[src/rtl/warp_scheduler_pkg.sv]
// Shared types and constants for the warp scheduler and its FIFO.
package warp_scheduler_pkg;

   localparam int unsigned THREAD_COUNT = 8;
   localparam int unsigned TC_W         = $clog2(THREAD_COUNT + 1);
   localparam int unsigned WID_W        = 4;
   localparam int unsigned PC_W         = 32;

   localparam logic [WID_W-1:0] NO_WARP = 4'hF;

   typedef struct packed {
      logic [WID_W-1:0] warp_id;
      logic [PC_W-1:0]  start_pc;
      logic [TC_W-1:0]  thread_count;
   } kernel_t;

   typedef enum logic [1:0] {
      IDLE  = 2'd0,
      RUN   = 2'd1,
      DRAIN = 2'd2
   } core_state_e;

   // Clamp a descriptor's thread count to what a core can run.
   function automatic kernel_t saturate_tc(kernel_t k);
      kernel_t r;
      r = k;
      if (k.thread_count > TC_W'(THREAD_COUNT)) r.thread_count = TC_W'(THREAD_COUNT);
      return r;
   endfunction

endpackage

[src/rtl/warp_scheduler_if.sv]
// Host launch and core-array signals of the warp scheduler.
interface warp_scheduler_if
   import warp_scheduler_pkg::*;
#(
   parameter int unsigned NUM_CORES = 2
) ();

   logic                           submit_valid;
   kernel_t                        submit_kernel;
   logic                           submit_ready;
   kernel_t [NUM_CORES-1:0]        core_kernel_out;
   logic [NUM_CORES-1:0]           core_clear;
   logic [NUM_CORES-1:0]           core_finished_in;
   logic [NUM_CORES-1:0][WID_W-1:0] core_finished_warp_id_in;
   logic                           done_valid;
   logic [WID_W-1:0]               done_warp_id;
   logic                           err_zero;
   logic                           all_idle;

   modport master (
      output submit_valid, submit_kernel, core_finished_in, core_finished_warp_id_in,
      input  submit_ready, core_kernel_out, core_clear, done_valid, done_warp_id,
             err_zero, all_idle
   );

   modport slave (
      input  submit_valid, submit_kernel, core_finished_in, core_finished_warp_id_in,
      output submit_ready, core_kernel_out, core_clear, done_valid, done_warp_id,
             err_zero, all_idle
   );

endinterface

[src/rtl/kernel_fifo.sv]
// Show-ahead synchronous FIFO of warp descriptors.
module kernel_fifo
   import warp_scheduler_pkg::*;
#(
   parameter  int unsigned DEPTH = 8,
   localparam int unsigned PTR_W = $clog2(DEPTH),
   localparam int unsigned CNT_W = PTR_W + 1
) (
   input  logic    clk,
   input  logic    rst,
   input  logic    wr_en,
   input  kernel_t wr_data,
   input  logic    rd_en,
   output kernel_t rd_data,
   output logic    full,
   output logic    empty
);

   kernel_t          mem [DEPTH];
   logic [PTR_W-1:0] wr_ptr;
   logic [PTR_W-1:0] rd_ptr;
   logic [CNT_W-1:0] count;
   logic             do_wr;
   logic             do_rd;

   assign full    = (count == CNT_W'(DEPTH));
   assign empty   = (count == '0);
   assign do_wr   = wr_en && !full;
   assign do_rd   = rd_en && !empty;
   assign rd_data = mem[rd_ptr];

   // Storage array; contents are don't-care until written.
   always_ff @(posedge clk) begin
      if (do_wr) mem[wr_ptr] <= wr_data;
   end

   // Pointers wrap naturally; count tracks simultaneous push/pop.
   always_ff @(posedge clk or negedge rst) begin
      if (!rst) begin
         wr_ptr <= '0;
         rd_ptr <= '0;
         count  <= '0;
      end else begin
         if (do_wr) wr_ptr <= wr_ptr + PTR_W'(1);
         if (do_rd) rd_ptr <= rd_ptr + PTR_W'(1);
         case ({do_wr, do_rd})
            2'b10:   count <= count + CNT_W'(1);
            2'b01:   count <= count - CNT_W'(1);
            default: count <= count;
         endcase
      end
   end

endmodule

[src/rtl/warp_scheduler.sv]
// Queues warp descriptors and dispatches/retires them across a core array.
module warp_scheduler
   import warp_scheduler_pkg::*;
#(
   parameter int unsigned NUM_CORES   = 2,
   parameter int unsigned QUEUE_DEPTH = 8
) (
   input logic              clk,
   input logic              rst,
   warp_scheduler_if.slave  bus
);

   localparam int unsigned RR_W = (NUM_CORES > 1) ? $clog2(NUM_CORES) : 1;

   core_state_e             state_q [NUM_CORES];
   core_state_e             state_d [NUM_CORES];
   kernel_t [NUM_CORES-1:0] kernel_q, kernel_d;
   logic [NUM_CORES-1:0]    clear_q, clear_d;
   logic [NUM_CORES-1:0]    grant_vec, retire_vec;
   logic [RR_W-1:0]         rr_q, rr_d;
   logic                    done_valid_q, done_valid_d;
   logic [WID_W-1:0]        done_id_q, done_id_d;
   logic                    err_q;
   logic                    cores_idle;

   logic    fifo_full, fifo_empty, fifo_wr, fifo_rd;
   kernel_t fifo_rdata;
   logic    submit_acc, submit_zero;

   assign submit_acc  = bus.submit_valid && !fifo_full;
   assign submit_zero = (bus.submit_kernel.thread_count == '0);
   assign fifo_wr     = submit_acc && !submit_zero;
   assign fifo_rd     = |grant_vec;

   kernel_fifo #(.DEPTH(QUEUE_DEPTH)) u_fifo (
      .clk     (clk),
      .rst     (rst),
      .wr_en   (fifo_wr),
      .wr_data (saturate_tc(bus.submit_kernel)),
      .rd_en   (fifo_rd),
      .rd_data (fifo_rdata),
      .full    (fifo_full),
      .empty   (fifo_empty)
   );

   // Retire: lowest-index RUN core with matching finish. Dispatch: round-robin over IDLE cores.
   always_comb begin
      logic found_r;
      logic found_g;
      grant_vec  = '0;
      retire_vec = '0;
      rr_d       = rr_q;
      found_r    = 1'b0;
      found_g    = 1'b0;
      for (int unsigned c = 0; c < NUM_CORES; c++) begin
         if (!found_r && state_q[c] == RUN && bus.core_finished_in[c] &&
             bus.core_finished_warp_id_in[c] == kernel_q[c].warp_id) begin
            retire_vec[c] = 1'b1;
            found_r       = 1'b1;
         end
      end
      if (!fifo_empty) begin
         for (int unsigned c = 0; c < NUM_CORES; c++) begin
            if (!found_g && c >= 32'(rr_q) && state_q[c] == IDLE) begin
               grant_vec[c] = 1'b1;
               found_g      = 1'b1;
               rr_d         = (c == NUM_CORES - 1) ? '0 : RR_W'(c + 1);
            end
         end
         for (int unsigned c = 0; c < NUM_CORES; c++) begin
            if (!found_g && state_q[c] == IDLE) begin
               grant_vec[c] = 1'b1;
               found_g      = 1'b1;
               rr_d         = (c == NUM_CORES - 1) ? '0 : RR_W'(c + 1);
            end
         end
      end
   end

   // Per-core state and round-robin pointer registers.
   always_ff @(posedge clk or negedge rst) begin
      if (!rst) begin
         for (int unsigned c = 0; c < NUM_CORES; c++) state_q[c] <= IDLE;
         rr_q <= '0;
      end else begin
         state_q <= state_d;
         rr_q    <= rr_d;
      end
   end

   // Per-core next state: IDLE -> RUN on grant, RUN -> DRAIN on retire, DRAIN lasts one cycle.
   always_comb begin
      state_d = state_q;
      for (int unsigned c = 0; c < NUM_CORES; c++) begin
         case (state_q[c])
            IDLE:    if (grant_vec[c])  state_d[c] = RUN;
            RUN:     if (retire_vec[c]) state_d[c] = DRAIN;
            DRAIN:   state_d[c] = IDLE;
            default: state_d[c] = IDLE;
         endcase
      end
   end

   // Next values of the registered outputs driven by grant/retire events.
   always_comb begin
      kernel_d     = kernel_q;
      clear_d      = '0;
      done_valid_d = 1'b0;
      done_id_d    = done_id_q;
      for (int unsigned c = 0; c < NUM_CORES; c++) begin
         if (grant_vec[c]) kernel_d[c] = fifo_rdata;
         if (retire_vec[c]) begin
            kernel_d[c]  = '0;
            clear_d[c]   = 1'b1;
            done_valid_d = 1'b1;
            done_id_d    = kernel_q[c].warp_id;
         end
      end
   end

   // Output registers; a zero-thread submission flags an error one cycle later.
   always_ff @(posedge clk or negedge rst) begin
      if (!rst) begin
         kernel_q     <= '0;
         clear_q      <= '0;
         done_valid_q <= 1'b0;
         done_id_q    <= NO_WARP;
         err_q        <= 1'b0;
      end else begin
         kernel_q     <= kernel_d;
         clear_q      <= clear_d;
         done_valid_q <= done_valid_d;
         done_id_q    <= done_id_d;
         err_q        <= submit_acc && submit_zero;
      end
   end

   // Every core parked in IDLE.
   always_comb begin
      cores_idle = 1'b1;
      for (int unsigned c = 0; c < NUM_CORES; c++) begin
         if (state_q[c] != IDLE) cores_idle = 1'b0;
      end
   end

   assign bus.submit_ready    = !fifo_full;
   assign bus.core_kernel_out = kernel_q;
   assign bus.core_clear      = clear_q;
   assign bus.done_valid      = done_valid_q;
   assign bus.done_warp_id    = done_id_q;
   assign bus.err_zero        = err_q;
   assign bus.all_idle        = fifo_empty && cores_idle;

endmodule

[src/flat_wrapper.sv]
// flat-port wrapper written by rule: the top's interface ports become plain ports
module warp_scheduler_flat import warp_scheduler_pkg::*;
#(
   parameter int unsigned NUM_CORES   = 2,
   parameter int unsigned QUEUE_DEPTH = 8
)
  (clk, rst, bus_submit_valid, bus_submit_kernel, bus_core_finished_in, bus_core_finished_warp_id_in, bus_submit_ready, bus_core_kernel_out, bus_core_clear, bus_done_valid, bus_done_warp_id, bus_err_zero, bus_all_idle);
  warp_scheduler_if #(.NUM_CORES(NUM_CORES)) bus_i ();
  input logic clk;
  input logic rst;
  input wire logic [$bits(bus_i.submit_valid)-1:0] bus_submit_valid;
  input wire logic [$bits(bus_i.submit_kernel)-1:0] bus_submit_kernel;
  input wire logic [$bits(bus_i.core_finished_in)-1:0] bus_core_finished_in;
  input wire logic [$bits(bus_i.core_finished_warp_id_in)-1:0] bus_core_finished_warp_id_in;
  output wire logic [$bits(bus_i.submit_ready)-1:0] bus_submit_ready;
  output wire logic [$bits(bus_i.core_kernel_out)-1:0] bus_core_kernel_out;
  output wire logic [$bits(bus_i.core_clear)-1:0] bus_core_clear;
  output wire logic [$bits(bus_i.done_valid)-1:0] bus_done_valid;
  output wire logic [$bits(bus_i.done_warp_id)-1:0] bus_done_warp_id;
  output wire logic [$bits(bus_i.err_zero)-1:0] bus_err_zero;
  output wire logic [$bits(bus_i.all_idle)-1:0] bus_all_idle;
  assign bus_i.submit_valid = bus_submit_valid;
  assign bus_i.submit_kernel = bus_submit_kernel;
  assign bus_i.core_finished_in = bus_core_finished_in;
  assign bus_i.core_finished_warp_id_in = bus_core_finished_warp_id_in;
  assign bus_submit_ready = bus_i.submit_ready;
  assign bus_core_kernel_out = bus_i.core_kernel_out;
  assign bus_core_clear = bus_i.core_clear;
  assign bus_done_valid = bus_i.done_valid;
  assign bus_done_warp_id = bus_i.done_warp_id;
  assign bus_err_zero = bus_i.err_zero;
  assign bus_all_idle = bus_i.all_idle;
  warp_scheduler #(.NUM_CORES(NUM_CORES), .QUEUE_DEPTH(QUEUE_DEPTH)) u_core (.clk(clk), .rst(rst), .bus(bus_i));
endmodule
[config.mk]
export PLATFORM = ihp-sg13g2
export DESIGN_NAME = warp_scheduler_flat
export DESIGN_NICKNAME = d
export VERILOG_FILES = /design/src/rtl/warp_scheduler_pkg.sv /design/src/rtl/warp_scheduler_if.sv /design/src/rtl/kernel_fifo.sv /design/src/rtl/warp_scheduler.sv /design/src/flat_wrapper.sv
export SDC_FILE = /design/constraint.sdc
export NUM_CORES = 1
export LEC_CHECK = 0
export BUFFER_PORTS_ARGS = -buffer_cell sg13g2_buf_2
export CAP_MARGIN = 15
export CORE_ASPECT_RATIO = 0.9
export CORE_MARGIN = 22
export CORE_UTILIZATION = 60
export CTS_CLUSTER_DIAMETER = 200
export DETAILED_ROUTE_END_ITERATION = 10
export PLACE_DENSITY = 0.86
export REMOVE_ABC_BUFFERS = 1
export SLEW_MARGIN = 25
export SYNTH_ARGS = -nofsm -noshare
export SYNTH_HDL_FRONTEND = slang
export SYNTH_SLANG_ARGS = --single-unit
[constraint.sdc]
create_clock -name clk -period 2.2 [get_ports clk]
set_input_delay 0.22 -clock clk [delete_from_list [all_inputs] [get_ports clk]]
set_output_delay 0.22 -clock clk [all_outputs]
set_load 0.005 [all_outputs]
Yosys cells after proc, flatten, opt, wreduce, memory -nomap -nowiden
Memories as Yosys holds them, arrays and structs flattened.
Index checks and enable logic that the tools add are counted.
- flip-flop bits (word level): 103
- bits in writable memories: 320
- bits of input ports: 53
- output and inout bits: 90
- logic and storage cells: 109
- memories kept: 1
- add/subtract/negate cells: 4
- magnitude comparators: 2
- equality and inequality tests: 11
- mux-type cells: 37
- bitwise operators: 1
- reduce and logical (&&, ||, !) cells: 37
- memories (memory ; depth ; bits a word ; rd ports ; clocked after memory_dff ; write ports ; RTL line ; RTL):
    u_core.u_fifo.mem ; 8 ; 40 ; 1 ; 0 ; 1 ; kernel_fifo.sv:19 ; kernel_t mem [DEPTH];
- operators with widths (cell ; count):
    $mux 40 ; 4
    $mux 1 ; 22
    $logic_and 1x1->1 ; 15
    $mux 4 ; 3
    $reduce_bool 2->1 ; 6
    $mux 2 ; 5
    $eq 4x4->1 ; 2
    $logic_not 4->1 ; 2
    $ne 2x1->1 const B ; 4
    $pmux 2 s2 ; 2
    $pmux 4 s2 ; 1
    $logic_not 1->1 ; 7
    $add 3x1->3 const B ; 2
    $eq 2x1->1 const B ; 3
    $reduce_and 2->1 ; 3
    $add 4x1->4 const B ; 1
    $eq 4x4->1 const B ; 1
    $gt 4x4->1 const B ; 1
    $logic_not 2->1 ; 2
    $reduce_bool 4->1 ; 1
    $sub 4x1->4 const B ; 1
    $eq 2x2->1 const B ; 1
    $reduce_or 2->1 ; 1
    $ge 1x1->1 const A ; 1
    $not 1->1 ; 1

Longest topological paths before layout
Gate-level depths: netlist (run 1).
- depth after elaboration: 20
- depth in mapped cells: 10
- mapped depth without buffers: 6

By module
Synthesis (run 1) repeated with hierarchy kept, for this count alone.
- cells, all modules: 1365
- area total of the unflattened synthesis: 35759.9 µm²
- by module, submodules not included (module ; instances ; cells each ; area an instance (µm²) ; sequential area each (µm²)):
    kernel_fifo ; 1 ; 937 ; 28008.9 ; 16166.3
    warp_scheduler ; 1 ; 428 ; 7751.1 ; 4556.0

Worst setup path after synthesis (run 1)
Ideal clock, no wire load.
- kind: reg-to-reg
- from: register u_core.u_fifo.count[2]
- to: memory u_core.u_fifo.mem[0][17] (netlist name)
- setup time: 118 ps
- arrival: 1134 ps
- required time: 2082 ps
- slack: 949 ps
- stages on the path, launching flop included: 10
- path buffers: 5
- clock period less this slack: 1251 ps
- cell sequence: dfrbpq_1 -> buf_16 -> nor3_2 -> a221oi_1 -> buf_4 -> buf_16 -> nand3_1 -> buf_8 -> buf_16 -> mux2_1
- word-level cells in the longest chain between the ends: 7
- RTL lines (element ; RTL line ; RTL):
    start: declaration ; kernel_fifo.sv:22 ; logic [CNT_W-1:0] count;
    start signal: assignment ; kernel_fifo.sv:47 ; 2'b10: count <= count + CNT_W'(1);
    start signal: assignment ; kernel_fifo.sv:48 ; 2'b01: count <= count - CNT_W'(1);
    start signal: assignment ; kernel_fifo.sv:49 ; default: count <= count;
    $eq 4x4->1 * ; kernel_fifo.sv:26 ; assign full = (count == CNT_W'(DEPTH));
    $logic_not 1->1 * ; kernel_fifo.sv:28, warp_scheduler.sv:30 ;
    $logic_and 1x1->1 ; warp_scheduler.sv:30 ; assign submit_acc = bus.submit_valid && !fifo_full;
    $logic_and 1x1->1 ; warp_scheduler.sv:32 ; assign fifo_wr = submit_acc && !submit_zero;
    $logic_and 1x1->1 * ; kernel_fifo.sv:28 ; assign do_wr = wr_en && !full;
    $mux 1 * ; kernel_fifo.sv:34 ; if (do_wr) mem[wr_ptr] <= wr_data;
    $mux 1 (not written as such) * ; kernel_fifo.sv:34 ;
    end: declaration ; kernel_fifo.sv:19 ;
Every way passes the cells marked *; elsewhere a longest branch is shown, timed or not.

Final worst setup path (run 1)
- from: register u_core.u_fifo.count[2]
- to: memory u_core.u_fifo.mem[0][16] (netlist name)
Same word-level chain as after synthesis.

==> out/qor.yml, run 1 <==
setup_path:
  path_max_fanout: 8
  cp.required_ns: 2.42
  rr_startpoint: "u_core.u_fifo.count[2]$_DFFE_PN0P_"
  criticalPathCategory: "flip-flop to flip-flop"
  cp-end-kind: "flip-flop"
  startpoint_type: "flip-flop"
  startpoint: "u_core.u_fifo.count[2]$_DFFE_PN0P_"
  crit_arrival_ns: 2.15
synthesis:
  yosys.area.top_type: "dfrbpq_1"
  synthCells: 1347
  ys_ff_latch: 423
  synthFlopType: "dfrbpq_1"
  ys_types: 36
  ys_warn_count: 1
  yosysTopAreaCellShare_pct: 58.46
  synth.avg_cell_area_um2: 26.32
  synth.area.top_cells: "dfrbpq_1, mux2_1, mux4_1"
  ys_seq_area_share_pct: 58.46
  syn_area_um2: 35450
floorplan:
  initial_core_util_pct: 61.09
  rows: 60
  die_h_um: 274.6
  coreArea_um2: 58020
  taps: 0
  pin_count: 143
  die_area_um2: 82430
  die_w_um: 300.2
clock_tree:
  clock_latency_ns: 0.34
  cts_made_buffers: 62
  cts-htree-levels: 3
  hold_buffers: 0
  cts_max_path_buffers: 3
  path_clk_slew_ns: 0.03
  cts_resized: 0
  cts.sinks: 423
  cts_setup_buffers: 0
  cts_tree: "built"
  cts_root_buf: "buf_8"
placement:
  pre_cts_ws_ns: 0.2858
  numPlacedInstances: 1826
  dp_hpwl_um: 47620
  portBuffers: 142
  place_area_um2: 37970
  gp_congestion: 0.5280
cells_and_area:
  antenna_cells: 0
  post_layout_nonfiller_instances: 1892
  area_delta_synth_final_pct: 14.88
  final_util_pct: 70.18
  final_cell_mix: "dfrbpq_1, tiehi, mux2_1, buf_2, buf_1"
  fin_area_um2: 40720
  drive_gt1_share_pct: 13.37
  final_nets: 1943
  fill_cells: 2306
  final_common_cell: "dfrbpq_1"
grt:
  antenna_found_initial: 0
  grt_max_degree: 9
  metal3_usage_pct: 16.17
  grt_usage_pct: 9.898
  grt_pass1_vias: 12672
  grt-ovfl-total: 0
  grt_use_metal2_pct: 24.11
  metal4_usage_pct: 0.06700
  grt-busiest-layer: "Metal2"
  grt_pass1_wl_um: 96310
drt:
  wl_metal4_um: 854
  antenna_left: 0
  vias: 11725
  routed_wl_um: 63320
  first_pass_iters: 5
  dr_wl_metal3_um: 28700
  drtIter0Drc: 490
  wl_per_cell_um: 33.46
  drc: 0
  routed_via_density: 6.197
  wl_metal2_um: 33760
sta:
  tightestPinTransition_ns: 0.4472
  clock.fmax_ghz: 0.5169
  setup_viol: 0
  fin_skew_ns: 0.01124
  hold_slack_ns: 0.06003
  hold_viol: 0
  slew_headroom_pct: 82.16
  post-route-period-util_pct: 87.94
  rsz0062_at_grt: "false"
  drv_slew: 0
  setup_ws_ns: 0.2653
  tns_ns: 0
  period_needed_ns: 1.935
  drv_fanout: 0
status:
  status: "finished clean"
power_and_ir_drop:
  total_power_mw: 31.64
  cellPowerDensity_nw_per_um2: 776.8
  ir_worst_vdd_mv: 8.930
  power_leakage_nw: 1416
hold_path:
  hold_path.class: "input pin to flip-flop"
  min_from: "bus_submit_valid"
job:
  max_cap_violations: 0
==> final timing paths <==
check	slack, ns	cells past startpoint	end
max	0.27	7	u_core.u_fifo.mem[0][16]$_DFFE_PP_
min	0.06	2	u_core.bus.err_zero$_DFF_PN0_
max reg2reg	0.27	7	u_core.u_fifo.mem[0][16]$_DFFE_PP_
min reg2reg	0.28	2	u_core.bus.core_kernel_out[19]$_DFFE_PN0P_
max in group asynchronous	1.31	4	u_core.bus.core_kernel_out[57]$_DFFE_PN0P_
min in group asynchronous	0.25	2	u_core.bus.core_kernel_out[38]$_DFFE_PN0P_
==> per-layer routing <==
layer / share of wire (%) / vias to the layer above
Metal2: 53 / 5537
Metal3: 45 / 158
Metal1: - / 6030
Metal4: 1.3 / 0
Metal5: 0 / -
==> worst max-delay path, cell delays in order (launching register included) <==
cell and delay, ns:
dfrbpq_1 0.25, nor3_2 0.10, a221oi_1 0.24, buf_1 0.22, buf_1 0.16, nand3_1 0.34, buf_1 0.29, mux2_2 0.21
==> sequential cells by signal, indices dropped and copies added, names as in the netlist <==
signal,count
u_core.bus.core_clear,2
u_core.bus.core_kernel_out,80
u_core.bus.done_valid,1
u_core.bus.done_warp_id,4
u_core.bus.err_zero,1
u_core.rr_q,1
u_core.state_q,4
u_core.u_fifo.count,4
u_core.u_fifo.mem,320
u_core.u_fifo.rd_ptr,3
u_core.u_fifo.wr_ptr,3
==> cell usage after synthesis (all sizes together) (2+ instances only) <==
| cell type | number |
|---|---|
| nor4 | 9 |
| xor2 | 8 |
| a21o | 13 |
| a21oi | 33 |
| nor2b | 33 |
| and3 | 4 |
| xnor2 | 8 |
| and2 | 13 |
| or2 | 2 |
| a221oi | 34 |
| inv | 14 |
| mux2 | 308 |
| nand4 | 5 |
| o21ai | 61 |
| buf | 147 |
| nand3 | 7 |
| mux4 | 80 |
| nand2b | 6 |
| nand2 | 61 |
| nor2 | 59 |
| nor3 | 14 |
| or4 | 2 |
| dfrbpq | 423 |
==> final cells by class <==
| class | instances | area, um2 | share of cell area (%) |
|---|---|---|---|
| clock inverter | 1 | 5.443 | 0.01337 |
| multi-input combinational | 762 | 12240 | 30.06 |
| sequential | 423 | 20720 | 50.88 |
| timing repair buffer | 307 | 2604 | 6.393 |
| inverter | 14 | 76.20 | 0.1871 |
| clock buffer | 65 | 2752 | 6.759 |
| tie | 320 | 2322 | 5.703 |
==> cell families after synthesis <==
kind of cell    Yosys count  share of synthesized area [%]
other cells               1                        0.02047
mux                     388                          24.39
flops                   423                          58.46
compound gates          141                          4.279
simple gates            217                          5.206
buf+inv                 161                          6.987
xor+xnor                 16                         0.6552
==> power by group <==
| part | total [mW] | switching (mW) | internal (mW) |
|---|---|---|---|
| registers | 17.0 | 1.46 | 15.6 |
| clock network | 6.15 | 2.18 | 3.97 |
| logic | 8.47 | 3.55 | 4.92 |
(Power assumes the default switching activity.)
==> run 2: changes to the inputs <==
--- a/config.mk
+++ b/config.mk
@@ -7,7 +7,6 @@
 export LEC_CHECK = 0
 export BUFFER_PORTS_ARGS = -buffer_cell sg13g2_buf_2
 export CAP_MARGIN = 15
-export CORE_ASPECT_RATIO = 0.9
 export CORE_MARGIN = 22
 export CORE_UTILIZATION = 60
 export CTS_CLUSTER_DIAMETER = 200
==> run 2 against run 1 <==
Effect of this change:
- clock power barely moved
- clock skew fell by 0.0032 ns
- fmax fell by 2.8%
- hold slack improved by 0.067 ns
- register-to-register slack got worse by 0.06 ns
- first-iteration DRC count rose by 21%
- sequential share of layout area barely moved
- worst setup slack got worse by 0.056 ns
- final cell count rose by 0.32%
- final area barely moved
- sequential power barely moved
==> out/qor.yml, run 2 (synthesis results as in run 1) <==
status:
  status: "finished clean"
clock_tree:
  cts_root_buf: "buf_8"
  cts-htree-levels: 3  # unchanged
  clock_latency_ns: 0.34  # about the same
  hold_buffers: 0  # unchanged
  cts_made_buffers: 62  # unchanged
  cts_resized: 0  # unchanged
  cts_tree: "built"
  cts_max_path_buffers: 3  # unchanged
  cts.sinks: 423  # unchanged
  cts_setup_buffers: 0  # unchanged
  path_clk_slew_ns: 0.03  # about the same
drt:
  antenna_left: 0  # unchanged
  wl_per_cell_um: 33.54  # +0.24%
  drc: 0  # unchanged
  wl_metal2_um: 34540  # +2.3%
  top_layer: "Metal4"
  routed_wl_um: 63670  # +0.56%
  wl_metal4_um: 1520  # +78%
  routed_via_density: 6.263  # +1.1%
  vias: 11888  # +1.4%
  drtIter0Drc: 593  # +21%
  first_pass_iters: 5  # unchanged
  dr_wl_metal3_um: 27610  # -3.8%
sta:
  period_needed_ns: 1.991  # +0.05598 ns
  setup_ws_ns: 0.2093  # -0.05598 ns
  fin_skew_ns: 0.007993  # -0.003247 ns
  tightestPinTransition_ns: 0.4139  # -0.03337 ns
  clock.fmax_ghz: 0.5023  # -2.8%
  hold_slack_ns: 0.1269  # +0.06687 ns
  hold_viol: 0  # unchanged
  rsz0062_at_grt: "false"
  slew_headroom_pct: 83.49  # +1.3 points
  setup_viol: 0  # unchanged
  drv_slew: 0  # unchanged
  post-route-period-util_pct: 90.48  # +2.5 points
  drv_fanout: 0  # unchanged
power_and_ir_drop:
  power_leakage_nw: 1465  # +3.5%
  total_power_mw: 31.62  # about the same
  seqPwrFrac_pct: 53.8  # about the same
  cellPowerDensity_nw_per_um2: 775.9  # -0.12%
  internal_power_mw: 24.44  # about the same
  switching_power_mw: 7.176  # about the same
  ir_worst_vdd_mv: 20.90  # +130%
  clkPwrFrac_pct: 19.4  # about the same
  combPwrFrac_pct: 26.9  # about the same
  switching_share_pct: 22.69  # about the same
floorplan:
  taps: 0  # unchanged
  coreArea_um2: 58760  # +1.3%
  die_area_um2: 82410  # about the same
  pin_count: 143  # unchanged
  initial_core_util_pct: 60.33  # -0.76 points
  die_h_um: 287.1  # +4.5%
  die_w_um: 287.1  # -4.4%
  rows: 64  # +6.7%
hold_path:
  hold_path.class: "input pin to flip-flop"
cells_and_area:
  final_common_cell: "dfrbpq_1"
  final_cell_mix: "dfrbpq_1, tiehi, mux2_1, buf_2, buf_1"
  drive_gt1_share_pct: 12.91  # -0.46 points
  final_nets: 1949  # +0.31%
  fill_cells: 2344  # +1.6%
  largest_register: "u_core.u_fifo.mem"
  largest_reg_flops: 320  # unchanged
  antenna_cells: 0  # unchanged
  area_delta_synth_final_pct: 14.97  # about the same
  fin_area_um2: 40750  # about the same
setup_path:
  r2r_slack_ns: 0.21  # -0.06 ns
  startpoint: "u_core.u_fifo.count[1]$_DFFE_PN0P_"
  cp-end-kind: "flip-flop"
  rr_startpoint: "u_core.u_fifo.count[1]$_DFFE_PN0P_"
  crit_arrival_ns: 2.20  # +0.05 ns
  criticalPathCategory: "flip-flop to flip-flop"
  rr_worst_depth: 7  # unchanged
  cp.required_ns: 2.41  # about the same
  crit_end: "u_core.u_fifo.mem[3][6]$_DFFE_PP_"
  path_max_fanout: 8  # unchanged
  startpoint_type: "flip-flop"
  worst_r2r_endpoint: "u_core.u_fifo.mem[3][6]$_DFFE_PP_"
grt:
  grt-ovfl-total: 0  # unchanged
  grt_max_degree: 9  # unchanged
  antenna_found_initial: 0  # unchanged
  grt_pass1_vias: 12800  # +1.0%
  grt_usage_pct: 10.14  # +0.24 points
  grt_pass1_wl_um: 96930  # +0.64%
job:
  max_cap_violations: 0  # unchanged
placement:
  pre_cts_ws_ns: 0.2328  # -0.05303 ns
  place_area_um2: 38000  # about the same
  gp_congestion: 0.5152  # -2.4%
  portBuffers: 142  # unchanged
  dp_hpwl_um: 48010  # +0.82%
==> run 2: changes by cell type in the layout (fill, tap and decap cells not counted), sizes merged <==
cell / previous run / this run
buf: 372 / 378
==> run 2: layer usage <==
metal	track usage, %	vias up
Metal1	-	6039
Metal2	25.76	5625
Metal3	15.63	224
Metal4	0.2652	0
Metal5	0	-
==> run 2: through the flow <==
step / utilization, % / setup TNS (ns) / instances
final: 69.36 / 0 / 1898
after global routing: 69.36 / 0 / 1898
after CTS: 69.36 / 0 / 1898
after detailed placement: 64.66 / 0 / 1832
after global placement: 64.66 / 0 / 1832
after floorplan: - / -372.47 / 1519
==> run 2: worst min-delay path by stage <==
stage / to / slack, ns / start / cells after the start
6_report: u_core.bus.err_zero$_DFF_PN0_ / 0.13 / bus_submit_valid / 2
2_1_floorplan: u_core.u_fifo.mem[2][0]$_DFFE_PP_ / 0.26 / u_core.u_fifo.mem[2][0]$_DFFE_PP_ / 2
4_1_cts: u_core.bus.err_zero$_DFF_PN0_ / 0.08 / bus_submit_valid / 2
3_3_place_gp: u_core.u_fifo.mem[3][1]$_DFFE_PP_ / 0.27 / u_core.u_fifo.mem[3][1]$_DFFE_PP_ / 2
5_1_grt: u_core.bus.err_zero$_DFF_PN0_ / 0.08 / bus_submit_valid / 2
3_5_place_dp: u_core.u_fifo.mem[0][2]$_DFFE_PP_ / 0.28 / u_core.u_fifo.mem[0][2]$_DFFE_PP_ / 2
==> run 2: critical path: stages (launching register included) <==
cell and delay, ns:
dfrbpq_1 0.26, nor3_2 0.12, a221oi_1 0.35, buf_1 0.23, nand4_1 0.27, buf_1 0.20, buf_1 0.24, mux2_1 0.20
==> run 2: final cells by class <==
cell class | count | area (um2) | area share [%]
inverter | 14 | 76.20 | 0.1870
tie | 320 | 2322 | 5.699
multi-input combinational | 762 | 12240 | 30.04
clock inverter | 1 | 5.443 | 0.01336
timing repair buffer | 313 | 2633 | 6.460
clock buffer | 65 | 2752 | 6.754
sequential | 423 | 20720 | 50.85
==> run 2: power by group through the flow <==
stage / sequential (mW) / combinational [mW] / clock (mW)
final: 17.0 / 8.50 / 6.12
after CTS: 17.0 / 8.51 / 6.14
after detailed placement: 17.1 / 8.41 / 0
after floorplan: 16.9 / 6.58 / 0
after global placement: 16.9 / 8.14 / 0
after global routing: 17.3 / 9.17 / 6.41
==> run 3: changes to the inputs <==
--- a/config.mk
+++ b/config.mk
@@ -11,7 +11,7 @@
 export CORE_UTILIZATION = 60
 export CTS_CLUSTER_DIAMETER = 200
 export DETAILED_ROUTE_END_ITERATION = 10
-export PLACE_DENSITY = 0.86
+export PLACE_DENSITY_LB_ADDON = 0.3
 export REMOVE_ABC_BUFFERS = 1
 export SLEW_MARGIN = 25
 export SYNTH_ARGS = -nofsm -noshare
==> run 3 against run 2 <==
Effect of this change:
- utilization rose by 0.068 points
- power down 0.31%
- sequential share of layout area about the same
- worst setup slack gained 0.032 ns
- final cell count shrank 0.21%
- sequential power barely moved
==> out/qor.yml, run 3 (synthesis results as in run 1) <==
setup_path:
  cpMostUsedCell: "buf_1"
  crit_arrival_ns: 2.17  # -0.03 ns
  cp-end-kind: "flip-flop"
  startpoint_type: "flip-flop"
  cp_slowest_stage_delay_ns: 0.43  # +0.08 ns
  path_max_fanout: 8  # unchanged
  cp_slowest_cell: "a221oi_1"
  criticalPathCategory: "flip-flop to flip-flop"
  critPathTopFamily: "buffers and inverters"
  worst-path-buf-inv: 3  # unchanged
  crit_chain: "nor3_2 -> a221oi_1 -> buf_1 -> nand4_1 -> buf_1 -> buf_1 -> mux2_1"
  cp.required_ns: 2.41  # about the same
sta:
  setup_viol: 0  # unchanged
  fin_skew_ns: 0.009266  # +0.001272 ns
  drv_slew: 0  # unchanged
  period_needed_ns: 1.959  # -0.03202 ns
  drv_fanout: 0  # unchanged
  tightestPinTransition_ns: 0.4762  # +0.06235 ns
  hold_viol: 0  # unchanged
  slew_headroom_pct: 81.01  # -2.5 points
  post-route-period-util_pct: 89.03  # -1.5 points
  rsz0062_at_grt: "false"
  clock.fmax_ghz: 0.5106  # +1.6%
status:
  status: "finished clean"
grt:
  grt_pass1_vias: 12551  # -1.9%
  grt-busiest-layer: "Metal2"
  metal4_usage_pct: 0  # -0.27 points
  antenna_found_initial: 0  # unchanged
  grt-ovfl-total: 0  # unchanged
  grt_usage_pct: 9.710  # -0.43 points
  grt_max_degree: 9  # unchanged
  grt_pass1_wl_um: 93110  # -3.9%
  grt_use_metal2_pct: 24.28  # -1.5 points
  metal3_usage_pct: 15.48  # -0.15 points
drt:
  wl_per_cell_um: 32.50  # -3.1%
  drtIter0Drc: 477  # -20%
  wl_metal2_um: 33730  # -2.4%
  wl_metal4_um: 421  # -72%
  routed_via_density: 6.081  # -2.9%
  first_pass_iters: 4  # -1
  dr_wl_metal3_um: 27400  # -0.75%
  vias: 11518  # -3.1%
  antenna_left: 0  # unchanged
  routed_wl_um: 61550  # -3.3%
  drc: 0  # unchanged
clock_tree:
  cts.sinks: 423  # unchanged
  cts_max_path_buffers: 3  # unchanged
  cts_setup_buffers: 0  # unchanged
  hold_buffers: 0  # unchanged
  cts_root_buf: "buf_8"
  cts-htree-levels: 3  # unchanged
  cts_tree: "built"
  cts_made_buffers: 62  # unchanged
  clock_latency_ns: 0.34  # about the same
  path_clk_slew_ns: 0.03  # about the same
  cts_resized: 0  # unchanged
hold_path:
  hold_path.class: "input pin to flip-flop"
power_and_ir_drop:
  cellPowerDensity_nw_per_um2: 772.7  # -0.41%
  internal_power_mw: 24.47  # +0.11%
  combPwrFrac_pct: 26.8  # about the same
  power_leakage_nw: 1439  # -1.8%
  seqPwrFrac_pct: 53.7  # about the same
  switching_share_pct: 22.37  # -0.33 points
  clkPwrFrac_pct: 19.5  # about the same
  switching_power_mw: 7.050  # -1.8%
  ir_worst_vdd_mv: 30.96  # +48%
floorplan:
  pin_count: 143  # unchanged
  taps: 0  # unchanged
  rows: 64  # unchanged
  coreArea_um2: 58760  # unchanged
  die_w_um: 287.1  # unchanged
  initial_core_util_pct: 60.33  # unchanged
  die_area_um2: 82410  # unchanged
  die_h_um: 287.1  # unchanged
cells_and_area:
  largest_register: "u_core.u_fifo.mem"
  fin_area_um2: 40790  # about the same
  area_delta_synth_final_pct: 15.08  # about the same
  fill_cells: 2451  # +4.6%
  final_nets: 1945  # -0.21%
  post_layout_nonfiller_instances: 1894  # -0.21%
  final_cell_mix: "dfrbpq_1, tiehi, mux2_1, buf_2, buf_1"
  largest_reg_flops: 320  # unchanged
  final_common_cell: "dfrbpq_1"
  drive_gt1_share_pct: 13.67  # +0.77 points
  antenna_cells: 0  # unchanged
placement:
  gp_congestion: 0.5117  # -0.68%
  portBuffers: 142  # unchanged
  place_area_um2: 38040  # +0.11%
  dp_hpwl_um: 46200  # -3.8%
  numPlacedInstances: 1828  # -0.22%
job:
  max_cap_violations: 0  # unchanged
## run 3: layout make-up
cell class / instances / area (um2) / share of cell area (%)
sequential: 423 / 20720 / 50.80
multi-input combinational: 762 / 12240 / 30.01
inverter: 14 / 76.20 / 0.1868
clock buffer: 65 / 2752 / 6.747
timing repair buffer: 309 / 2673 / 6.552
tie: 320 / 2322 / 5.693
clock inverter: 1 / 5.443 / 0.01334
## run 3: power by group through the flow
stage	clock (mW)	sequential (mW)	combinational (mW)
after floorplan	0	16.9	6.58
after global placement	0	16.9	8.19
after detailed placement	0	17.0	8.40
after CTS	6.17	17.0	8.50
after global routing	6.40	17.2	9.15
final	6.14	16.9	8.44
## run 3: final timing paths
| check | startpoint | end | slack [ns] | cells after the start |
|---|---|---|---|---|
| max | u_core.u_fifo.count[1]$_DFFE_PN0P_ | u_core.u_fifo.mem[5][15]$_DFFE_PP_ | 0.24 | 7 |
| min | bus_submit_valid | u_core.bus.err_zero$_DFF_PN0_ | 0.09 | 2 |
| max reg2reg | u_core.u_fifo.count[1]$_DFFE_PN0P_ | u_core.u_fifo.mem[5][15]$_DFFE_PP_ | 0.24 | 7 |
| min reg2reg | u_core.bus.core_kernel_out[12]$_DFFE_PN0P_ | u_core.bus.core_kernel_out[12]$_DFFE_PN0P_ | 0.28 | 2 |
| max in group asynchronous | rst | u_core.bus.core_kernel_out[63]$_DFFE_PN0P_ | 1.37 | 4 |
| min in group asynchronous | rst | u_core.bus.core_kernel_out[55]$_DFFE_PN0P_ | 0.16 | 1 |
## run 3: metrics by stage
| stage | hold WS [ns] | utilization, % | worst slack (ns) | power, mW | setup TNS (ns) |
|---|---|---|---|---|---|
| after floorplan | 0.2622 | - | -1.331 | 23.52 | -372.47 |
| after global placement | 0.2706 | 64.73 | 0.2437 | 25.12 | 0 |
| after detailed placement | 0.2771 | 64.73 | 0.2143 | 25.44 | 0 |
| after CTS | 0.06116 | 69.43 | 0.2084 | 31.63 | 0 |
| after global routing | 0.05710 | 69.43 | 0.03861 | 32.79 | 0 |
| final | 0.09190 | 69.43 | 0.2414 | 31.52 | 0 |
## run 3: layer usage
metal | up-vias | part of all wire [%]
Metal5 | - | 0.0032
Metal4 | 2 | 0.68
Metal3 | 121 | 45
Metal2 | 5353 | 55
Metal1 | 6042 | -
